**config.mk**
```make
export PLATFORM = ihp-sg13g2
export DESIGN_NAME = crt_sync_generator
export DESIGN_NICKNAME = d
export VERILOG_FILES = /design/src/rtl/crt_sync_generator.sv
export SDC_FILE = /design/constraint.sdc
export NUM_CORES = 1
export LEC_CHECK = 0
export BUFFER_PORTS_ARGS = -buffer_cell sg13g2_buf_2
export CORE_MARGIN = 20
export CORE_UTILIZATION = 33
export DETAILED_ROUTE_END_ITERATION = 7
export GPL_TIMING_DRIVEN = 0
export SYNTH_ARGS = -nofsm -noshare
export SYNTH_HDL_FRONTEND = slang
export SYNTH_SLANG_ARGS = --single-unit
```
**constraint.sdc**
```tcl
create_clock -name Clock -period 1.32 [get_ports Clock]
set_input_delay 0.132 -clock Clock [delete_from_list [all_inputs] [get_ports Clock]]
set_output_delay 0.132 -clock Clock [all_outputs]
set_load 0.02 [all_outputs]
```
**src/rtl/crt_sync_generator.sv**
```systemverilog
// CRT raster timing: pixel/line counters with registered, zero-latency sync and blanking decode.
// Optional FrameTick strobe is compiled in with `define CRT_SYNC_FRAME_TICK_EN.
module crt_sync_generator #(
    parameter int unsigned HDisplay    = 640,
    parameter int unsigned HFrontPorch = 16,
    parameter int unsigned HSyncPulse  = 96,
    parameter int unsigned HBackPorch  = 48,
    parameter int unsigned VDisplay    = 480,
    parameter int unsigned VFrontPorch = 10,
    parameter int unsigned VSyncPulse  = 2,
    parameter int unsigned VBackPorch  = 33,
    parameter int unsigned CounterSize = 10
) (
    input  logic                   Clock,
    input  logic                   Reset,
    input  logic                   PixelClock,
    output logic                   HSync,
    output logic                   VSync,
    output logic                   VideoOn,
    output logic [CounterSize-1:0] HCount,
    output logic [CounterSize-1:0] VCount
`ifdef CRT_SYNC_FRAME_TICK_EN
    ,
    output logic                   FrameTick
`endif
);

    localparam int unsigned HTotal     = HDisplay + HFrontPorch + HSyncPulse + HBackPorch;
    localparam int unsigned VTotal     = VDisplay + VFrontPorch + VSyncPulse + VBackPorch;
    localparam int unsigned HSyncStart = HDisplay + HFrontPorch;
    localparam int unsigned HSyncEnd   = HSyncStart + HSyncPulse;
    localparam int unsigned VSyncStart = VDisplay + VFrontPorch;
    localparam int unsigned VSyncEnd   = VSyncStart + VSyncPulse;

    localparam logic [CounterSize-1:0] HLast = CounterSize'(HTotal - 1);
    localparam logic [CounterSize-1:0] VLast = CounterSize'(VTotal - 1);
    localparam logic [CounterSize-1:0] One   = CounterSize'(1);

    logic                   pix_q;
    logic                   advance;
    logic [CounterSize-1:0] h_next;
    logic [CounterSize-1:0] v_next;
    logic                   hsync_next;
    logic                   vsync_next;
    logic                   video_next;

    // Outputs are decoded from the post-advance position so they line up with the counters.
    always_comb begin
        advance = PixelClock & ~pix_q;
        h_next  = HCount + One;
        v_next  = VCount;
        if (HCount == HLast) begin
            h_next = '0;
            if (VCount == VLast) begin
                v_next = '0;
            end else begin
                v_next = VCount + One;
            end
        end
        hsync_next = !((32'(h_next) >= HSyncStart) && (32'(h_next) < HSyncEnd));
        vsync_next = !((32'(v_next) >= VSyncStart) && (32'(v_next) < VSyncEnd));
        video_next = (32'(h_next) < HDisplay) && (32'(v_next) < VDisplay);
    end

    always_ff @(posedge Clock) begin
        if (Reset) begin
            pix_q   <= 1'b0;
            HCount  <= '0;
            VCount  <= '0;
            HSync   <= 1'b1;
            VSync   <= 1'b1;
            VideoOn <= 1'b1;
        end else begin
            pix_q <= PixelClock;
            if (advance) begin
                HCount  <= h_next;
                VCount  <= v_next;
                HSync   <= hsync_next;
                VSync   <= vsync_next;
                VideoOn <= video_next;
            end
        end
    end

`ifdef CRT_SYNC_FRAME_TICK_EN
    localparam logic [CounterSize-1:0] VDispCount = CounterSize'(VDisplay);

    // One-cycle strobe when the raster steps onto the first blanked line.
    always_ff @(posedge Clock) begin
        if (Reset) begin
            FrameTick <= 1'b0;
        end else begin
            FrameTick <= advance && (h_next == '0) && (v_next == VDispCount);
        end
    end
`endif

endmodule

```
==> key figures, run 1 <==
Setup path
  • Startpoint types: register
  • CP required: 1.40 ns
  • Worst-path maximum fanout: 8
  • Setup CP Type: reg -> reg
  • CP Data Arrival Time: 1.34 ns
  • Worst Reg-to-Reg Cells: 8
  • CP endpoint kind: register

Global routing
  • Largest net degree at the start of global routing: 9
  • First-pass GRT wire length: 8080 um
  • Antenna violations before repair: 0
  • Grt total ovfl: 0
  • Total track usage: 4.41%
  • Vias in the first global route: 1342

Place
  • Detailed placement HPWL: 3890 um
  • Placed inst area: 0.00303 mm2
  • IO Port Bufs: 24
  • Placer Congestion: 0.483
  • DP Cell Count: 219

Timing
  • Final Max Slew Viols: 0
  • Relative slew slack: 85.8%
  • Worst clock skew: 0.00218 ns
  • Fin crit period: 1.26 ns
  • Setup_tns: 0 ns
  • RSZ-0062 raised after global routing: true
  • Tcrit/Tclk final: 95.4%
  • Final hold vios: 0
  • Worst-margin pin slew: 0.356 ns
  • F_max: 794 MHz
  • Final Hold Slack: 0.101 ns
  • Final Setup Violations: 0
  • Max-fanout violation count: 0

Floorplanning
  • Die H: 129 um
  • Die area: 0.0166 mm2
  • CORE AREA: 0.00734 mm2
  • Initial Utilization: 35.4%
  • Die X: 129 um
  • Tap cells: 0
  • IO Pins: 26
  • # rows: 22

Layout
  • Antenna diode count: 0
  • Share of cells above drive strength 1: 22.3%
  • Final #Nets: 243
  • Final instance area: 0.00326 mm2
  • Post-Route Utilization: 44.3%
  • Post-route insts no fill: 238
  • Area grow syn2layout: 25.0%

Logic synthesis
  • Post-synth cell types: 33
  • Top-area cell type share of the netlist area: 45.2%
  • Yosys top cell by area: dfrbpq_1
  • Average cell area after synthesis: 15.7 um2
  • Synth Warn #: 1
  • Synth area leaders: dfrbpq_1 (45%), nor2_1 (5.0%), nand3_1 (4.5%)
  • Mapped Cells: 166
  • Most frequent cells after synthesis: dfrbpq_1 (24), nor2_1 (18), nand3_1 (13)
  • Count leader, synth: dfrbpq_1
  • Sequential-to-total area share from yosys stat: 45.2%
  • Post-Syn Area: 0.00260 mm2
  • #FFs+latches synth: 24
  • Post-synth top flop: dfrbpq_1

Power
  • Leakage: 264 nW
  • Cell Pwr Density: 412 mW/mm2
  • Worst VDD drop: 7.96 mV

Routing
  • DRC: 0
  • Routed wire length: 5250 um
  • DR WL/cell: 22.0 um
  • Vias: 1352
  • Post-DRT Antenna Nets: 0
  • Drt first-iter violations: 57
  • Vias per cell: 5.68
  • Pre-antenna DRT Iters: 4

Clock tree
  • CTS max path bufs: 2
  • Clock Sinks: 24
  • H-tree depth: 2
  • Total CTS buffers: 5
  • Clock Tree Root: buf_4
  • Clock latency on the worst-skew pair: 0.19 ns
  • Clock slew seen by the registers of the worst setup and hold paths: 0.04 ns
  • CTS tree: done

Min path
  • Hold Path Class: in -> reg
  • Worst Hold Path Cells: 2

Flow run
  • Maxcap violations: 0

Status
  • Status: completed
[power by group]
| part | switching (mW) | internal (mW) |
|---|---|---|
| combinational | 0.0415 | 0.0190 |
| clock | 0.154 | 0.140 |
| sequential | 0.00258 | 0.982 |
| total | 0.199 | 1.14 |
[worst paths after layout]
check               to  startpoint  slack, ns
max            VideoOn   HCount[0]       0.06
min              pix_q  PixelClock       0.10
max reg2reg    VideoOn   HCount[0]       0.06
min reg2reg  VCount[0]   VCount[0]       0.35
[cell usage in the layout, fill, tap and decap left out, types with 3 or more instances in the layout]
master / Yosys / layout
buf_2: 0 / 26
tiehi: 1 / 24
buf_1: 5 / 22
nor2_1: 18 / 18
nand3_1: 13 / 13
dfrbpq_2: 0 / 12
dfrbpq_1: 24 / 12
nand2_1: 12 / 12
a21oi_1: 9 / 9
inv_1: 8 / 8
nor3_1: 8 / 7
o21ai_1: 7 / 7
nand4_1: 6 / 6
xor2_1: 6 / 6
buf_4: 1 / 6
xnor2_1: 6 / 6
nor4_1: 5 / 5
a22oi_1: 5 / 5
and2_1: 3 / 3
and4_1: 3 / 3
nand2b_1: 3 / 3
nor4_2: 3 / 3
or2_1: 3 / 3
a21o_1: 3 / 3
[critical path: stages, from the launching register on]
cell and delay (ns):
dfrbpq_2 0.19, and4_1 0.18, buf_8 0.08, nand4_1 0.13
buf_4 0.13, buf_8 0.09, nor4_1 0.15, a221oi_1 0.08
a21o_1 0.12
[logic make-up after synthesis]
family | after synthesis | synth area share [%]
AND/OR/NAND/NOR | 87 | 32.4
AO/OA/AOI/OAI | 26 | 10.2
flip-flops | 24 | 45.2
buffers and inverters | 15 | 4.53
XOR/XNOR | 12 | 6.69
multiplexers | 1 | 0.697
other | 1 | 0.279
[routing by layer]
metal	up-vias	global-route usage [%]	wire length (um)
Metal2	596	11.3	2770
Metal4	0	0	154
Metal5	-	0	0
Metal1	732	-	-
Metal3	24	6.90	2330
[final cells by class]
type                            instances  area, um2
Clock buffer                            5       72.6
Tie cell                               24        174
Fill cell                             474       4090
Multi-Input combinational cell        126       1310
Timing Repair Buffer                   44        383
Sequential cell                        24       1200
Buffer                                  7       74.4
Inverter                                8       43.5
[state kept, by name, indices dropped and copies added (netlist names)]
signal	cells
HSync	1
HCount	10
pix_q	1
VCount	10
VSync	1
VideoOn	1
[stage by stage]
stage / power (mW) / setup WS, ns
after floorplan: 1.03 / 0.0348
after global placement: 1.04 / -0.0189
after detailed placement: 1.05 / -0.186
after CTS: 1.35 / 0.000636
after global routing: 1.38 / -0.0163
final: 1.34 / 0.0611
[what timing repair did]
item                                    CTS  global route
setup buffers                             4            10
gates resized for setup                   7            10
endpoints found under the setup margin   10            13
pin swaps                                 1             6
hold buffers                              0             0
(Power assumes the default switching activity.)
==> inputs of run 2 (changes only) <==
RECOVER_POWER = 25   (was default)
==> run 2 against run 1 <==
Clock power barely moved. Die area unchanged. Register-to-register slack about the same. Sequential share of layout area increased by 0.082 points. Largest power group unchanged. Via count shrank 1.3%. Wire length about the same. Fmax down 0.10%. Non-clock buffer count is the same.
==> key figures, run 2 (synthesized netlist as in run 1, its figures left out) <==
Power
  • Sequential share of power: 73.4% (about the same)
  • Internal Power: 1.14 mW (about the same)
  • Leakage: 265 nW (+0.20%)
  • Net Switching: 0.200 mW (+0.74%)
  • Switch share: 14.9% (+0.097 points)
  • Worst VDD drop: 8.03 mV (+0.87%)
  • Clock Power Share: 22.1% (about the same)
  • Cell Pwr Density: 413 mW/mm2 (+0.30%)
  • Combinational share of power: 4.5% (about the same)

Clock tree
  • CTS tree: done
  • Clock slew seen by the registers of the worst setup and hold paths: 0.04 ns (about the same)
  • Total CTS buffers: 5 (unchanged)
  • Clock Tree Root: buf_4
  • CTS max path bufs: 2 (unchanged)
  • Cts hold-fix bufs: 0 (unchanged)
  • Clock latency on the worst-skew pair: 0.19 ns (about the same)
  • H-tree depth: 2 (unchanged)
  • Clock Sinks: 24 (unchanged)

Setup path
  • Worst-path maximum fanout: 8 (unchanged)
  • Most frequent CP cell: buf_8
  • CP Data Arrival Time: 1.34 ns (about the same)
  • Slowest CP cell: dfrbpq_2
  • CP peak stage delay: 0.19 ns (about the same)
  • CP endpoint kind: register
  • Number of buffers and inverters on the critical path: 3 (unchanged)
  • Worst r2r src: HCount[0]
  • Crit path launch: HCount[0]
  • Crit-path leading delay family: simple AND/OR/NAND/NOR gates
  • Crit path cell chain: and4_1, buf_8, nand4_1, buf_4, buf_8, nor4_1, a221oi_1, a21o_1
  • CP required: 1.40 ns (about the same)
  • Startpoint types: register
  • Setup CP Type: reg -> reg

Global routing
  • First-pass GRT wire length: 8080 um (unchanged)
  • Grt total ovfl: 0 (unchanged)
  • Vias in the first global route: 1342 (unchanged)
  • Total track usage: 4.41% (unchanged)
  • Largest net degree at the start of global routing: 9 (unchanged)
  • Antenna violations before repair: 0 (unchanged)

Layout
  • Commonest non-fill, non-tap cell in the layout: buf_1
  • Area grow syn2layout: 24.7%
  • Largest regs: HCount: 10 flops, VCount: 10 flops
  • Final instance area: 0.00325 mm2 (-0.22%)
  • Antenna diode count: 0 (unchanged)
  • Most frequent cells in the layout: buf_1 (26), tiehi (24), buf_2 (22)
  • Post-Route Utilization: 44.2% (-0.099 points)
  • Share of cells above drive strength 1: 20.6% (-1.7 points)
  • Filler cells: 473 (-0.21%)
  • Final #Nets: 243 (unchanged)

Timing
  • Final Hold Slack: 0.101 ns (-0.0000190 ns)
  • Tcrit/Tclk final: 95.5% (+0.098 points)
  • Final Max Slew Viols: 0 (unchanged)
  • Fin crit period: 1.26 ns (+0.00130 ns)
  • Final Setup Violations: 0 (unchanged)
  • Max-fanout violation count: 0 (unchanged)
  • F_max: 794 MHz (-0.10%)
  • Relative slew slack: 85.8% (about the same)
  • Final hold vios: 0 (unchanged)
  • Worst-margin pin slew: 0.356 ns (-0.0000322 ns)
  • RSZ-0062 raised after global routing: true
  • Worst clock skew: 0.00234 ns (+0.000162 ns)

Place
  • IO Port Bufs: 24 (unchanged)
  • Placed inst area: 0.00303 mm2 (unchanged)
  • Placer Congestion: 0.483 (unchanged)
  • Detailed placement HPWL: 3890 um (unchanged)

Floorplanning
  • Tap cells: 0 (unchanged)
  • Die area: 0.0166 mm2 (unchanged)
  • Die X: 129 um (unchanged)
  • # rows: 22 (unchanged)
  • Initial Utilization: 35.4% (unchanged)
  • CORE AREA: 0.00734 mm2 (unchanged)
  • IO Pins: 26 (unchanged)
  • Die H: 129 um (unchanged)

Routing
  • Vias: 1334 (-1.3%)
  • Drt first-iter violations: 57 (unchanged)
  • DR WL/cell: 22.1 um (about the same)
  • DRC: 0 (unchanged)
  • Routed wire length: 5250 um (about the same)
  • Vias per cell: 5.61 (-1.3%)
  • Post-DRT Antenna Nets: 0 (unchanged)
  • Pre-antenna DRT Iters: 4 (unchanged)

Status
  • Status: completed

Min path
  • Hold Path Class: in -> reg
  • Origin of the worst min-delay path: PixelClock

Flow run
  • Maxcap violations: 0 (unchanged)
run 2: changes by cell type in the layout (fill, tap and decap cells not counted):
| cell | previous run | this run |
|---|---|---|
| buf_1 | 22 | 26 |
| buf_2 | 26 | 22 |
run 2: worst register-to-register path, stage by stage, from the launching register on:
cell      delay (ns)
dfrbpq_2        0.19
and4_1          0.18
buf_8           0.08
nand4_1         0.13
buf_4           0.13
buf_8           0.09
nor4_1          0.15
a221oi_1        0.08
a21o_1          0.12
run 2: through the flow:
step	setup slack (ns)	TNS, ns	power, mW	instances
floorplan	0.0348	0	1.03	189
global placement	-0.0189	-0.0207	1.04	213
detailed placement	-0.186	-1.27	1.05	219
CTS	0.000636	0	1.35	228
global route	-0.0163	-0.0163	1.38	238
finish	0.0598	0	1.34	238
run 2: cell type report:
class	count	area, um2	area share (%)
inverters	8	43.5	1.34
multi-input cells	126	1310	40.3
repair buffers	44	376	11.6
tie cells	24	174	5.36
clock buffers	5	72.6	2.23
flip-flops and latches	24	1200	36.9
plain buffers	7	74.4	2.29
run 2: path summary, 6_finish.rpt:
check                                  to  slack, ns  depth (start not counted)
worst max-delay path              VideoOn       0.06                          8
worst min-delay path                pix_q       0.10                          2
worst max register to register    VideoOn       0.06                          8
worst min register to register  VCount[0]       0.35                          2
run 2: power by group through the flow:
stage / clock network (mW) / logic (mW) / registers [mW]
floorplan: 0 / 0.0277 / 1.00
global placement: 0 / 0.0459 / 0.998
detailed placement: 0 / 0.0494 / 0.999
CTS: 0.306 / 0.0584 / 0.983
global route: 0.333 / 0.0676 / 0.983
finish: 0.296 / 0.0602 / 0.984
run 2: routing by layer:
metal   vias up  track usage [%]  wire length [um]
Metal2      583             11.3              2810
Metal3       18             6.90              2310
Metal1      733                -                 -
Metal5        -                0                 0
Metal4        0                0               131
run 2: what timing repair did:
action                     in CTS  in global routing
setup buffers                   4                 10
cloned                          0                  0
pin swaps                       1                  6
resized for setup               7                 10
setup endpoints to repair      10                 13
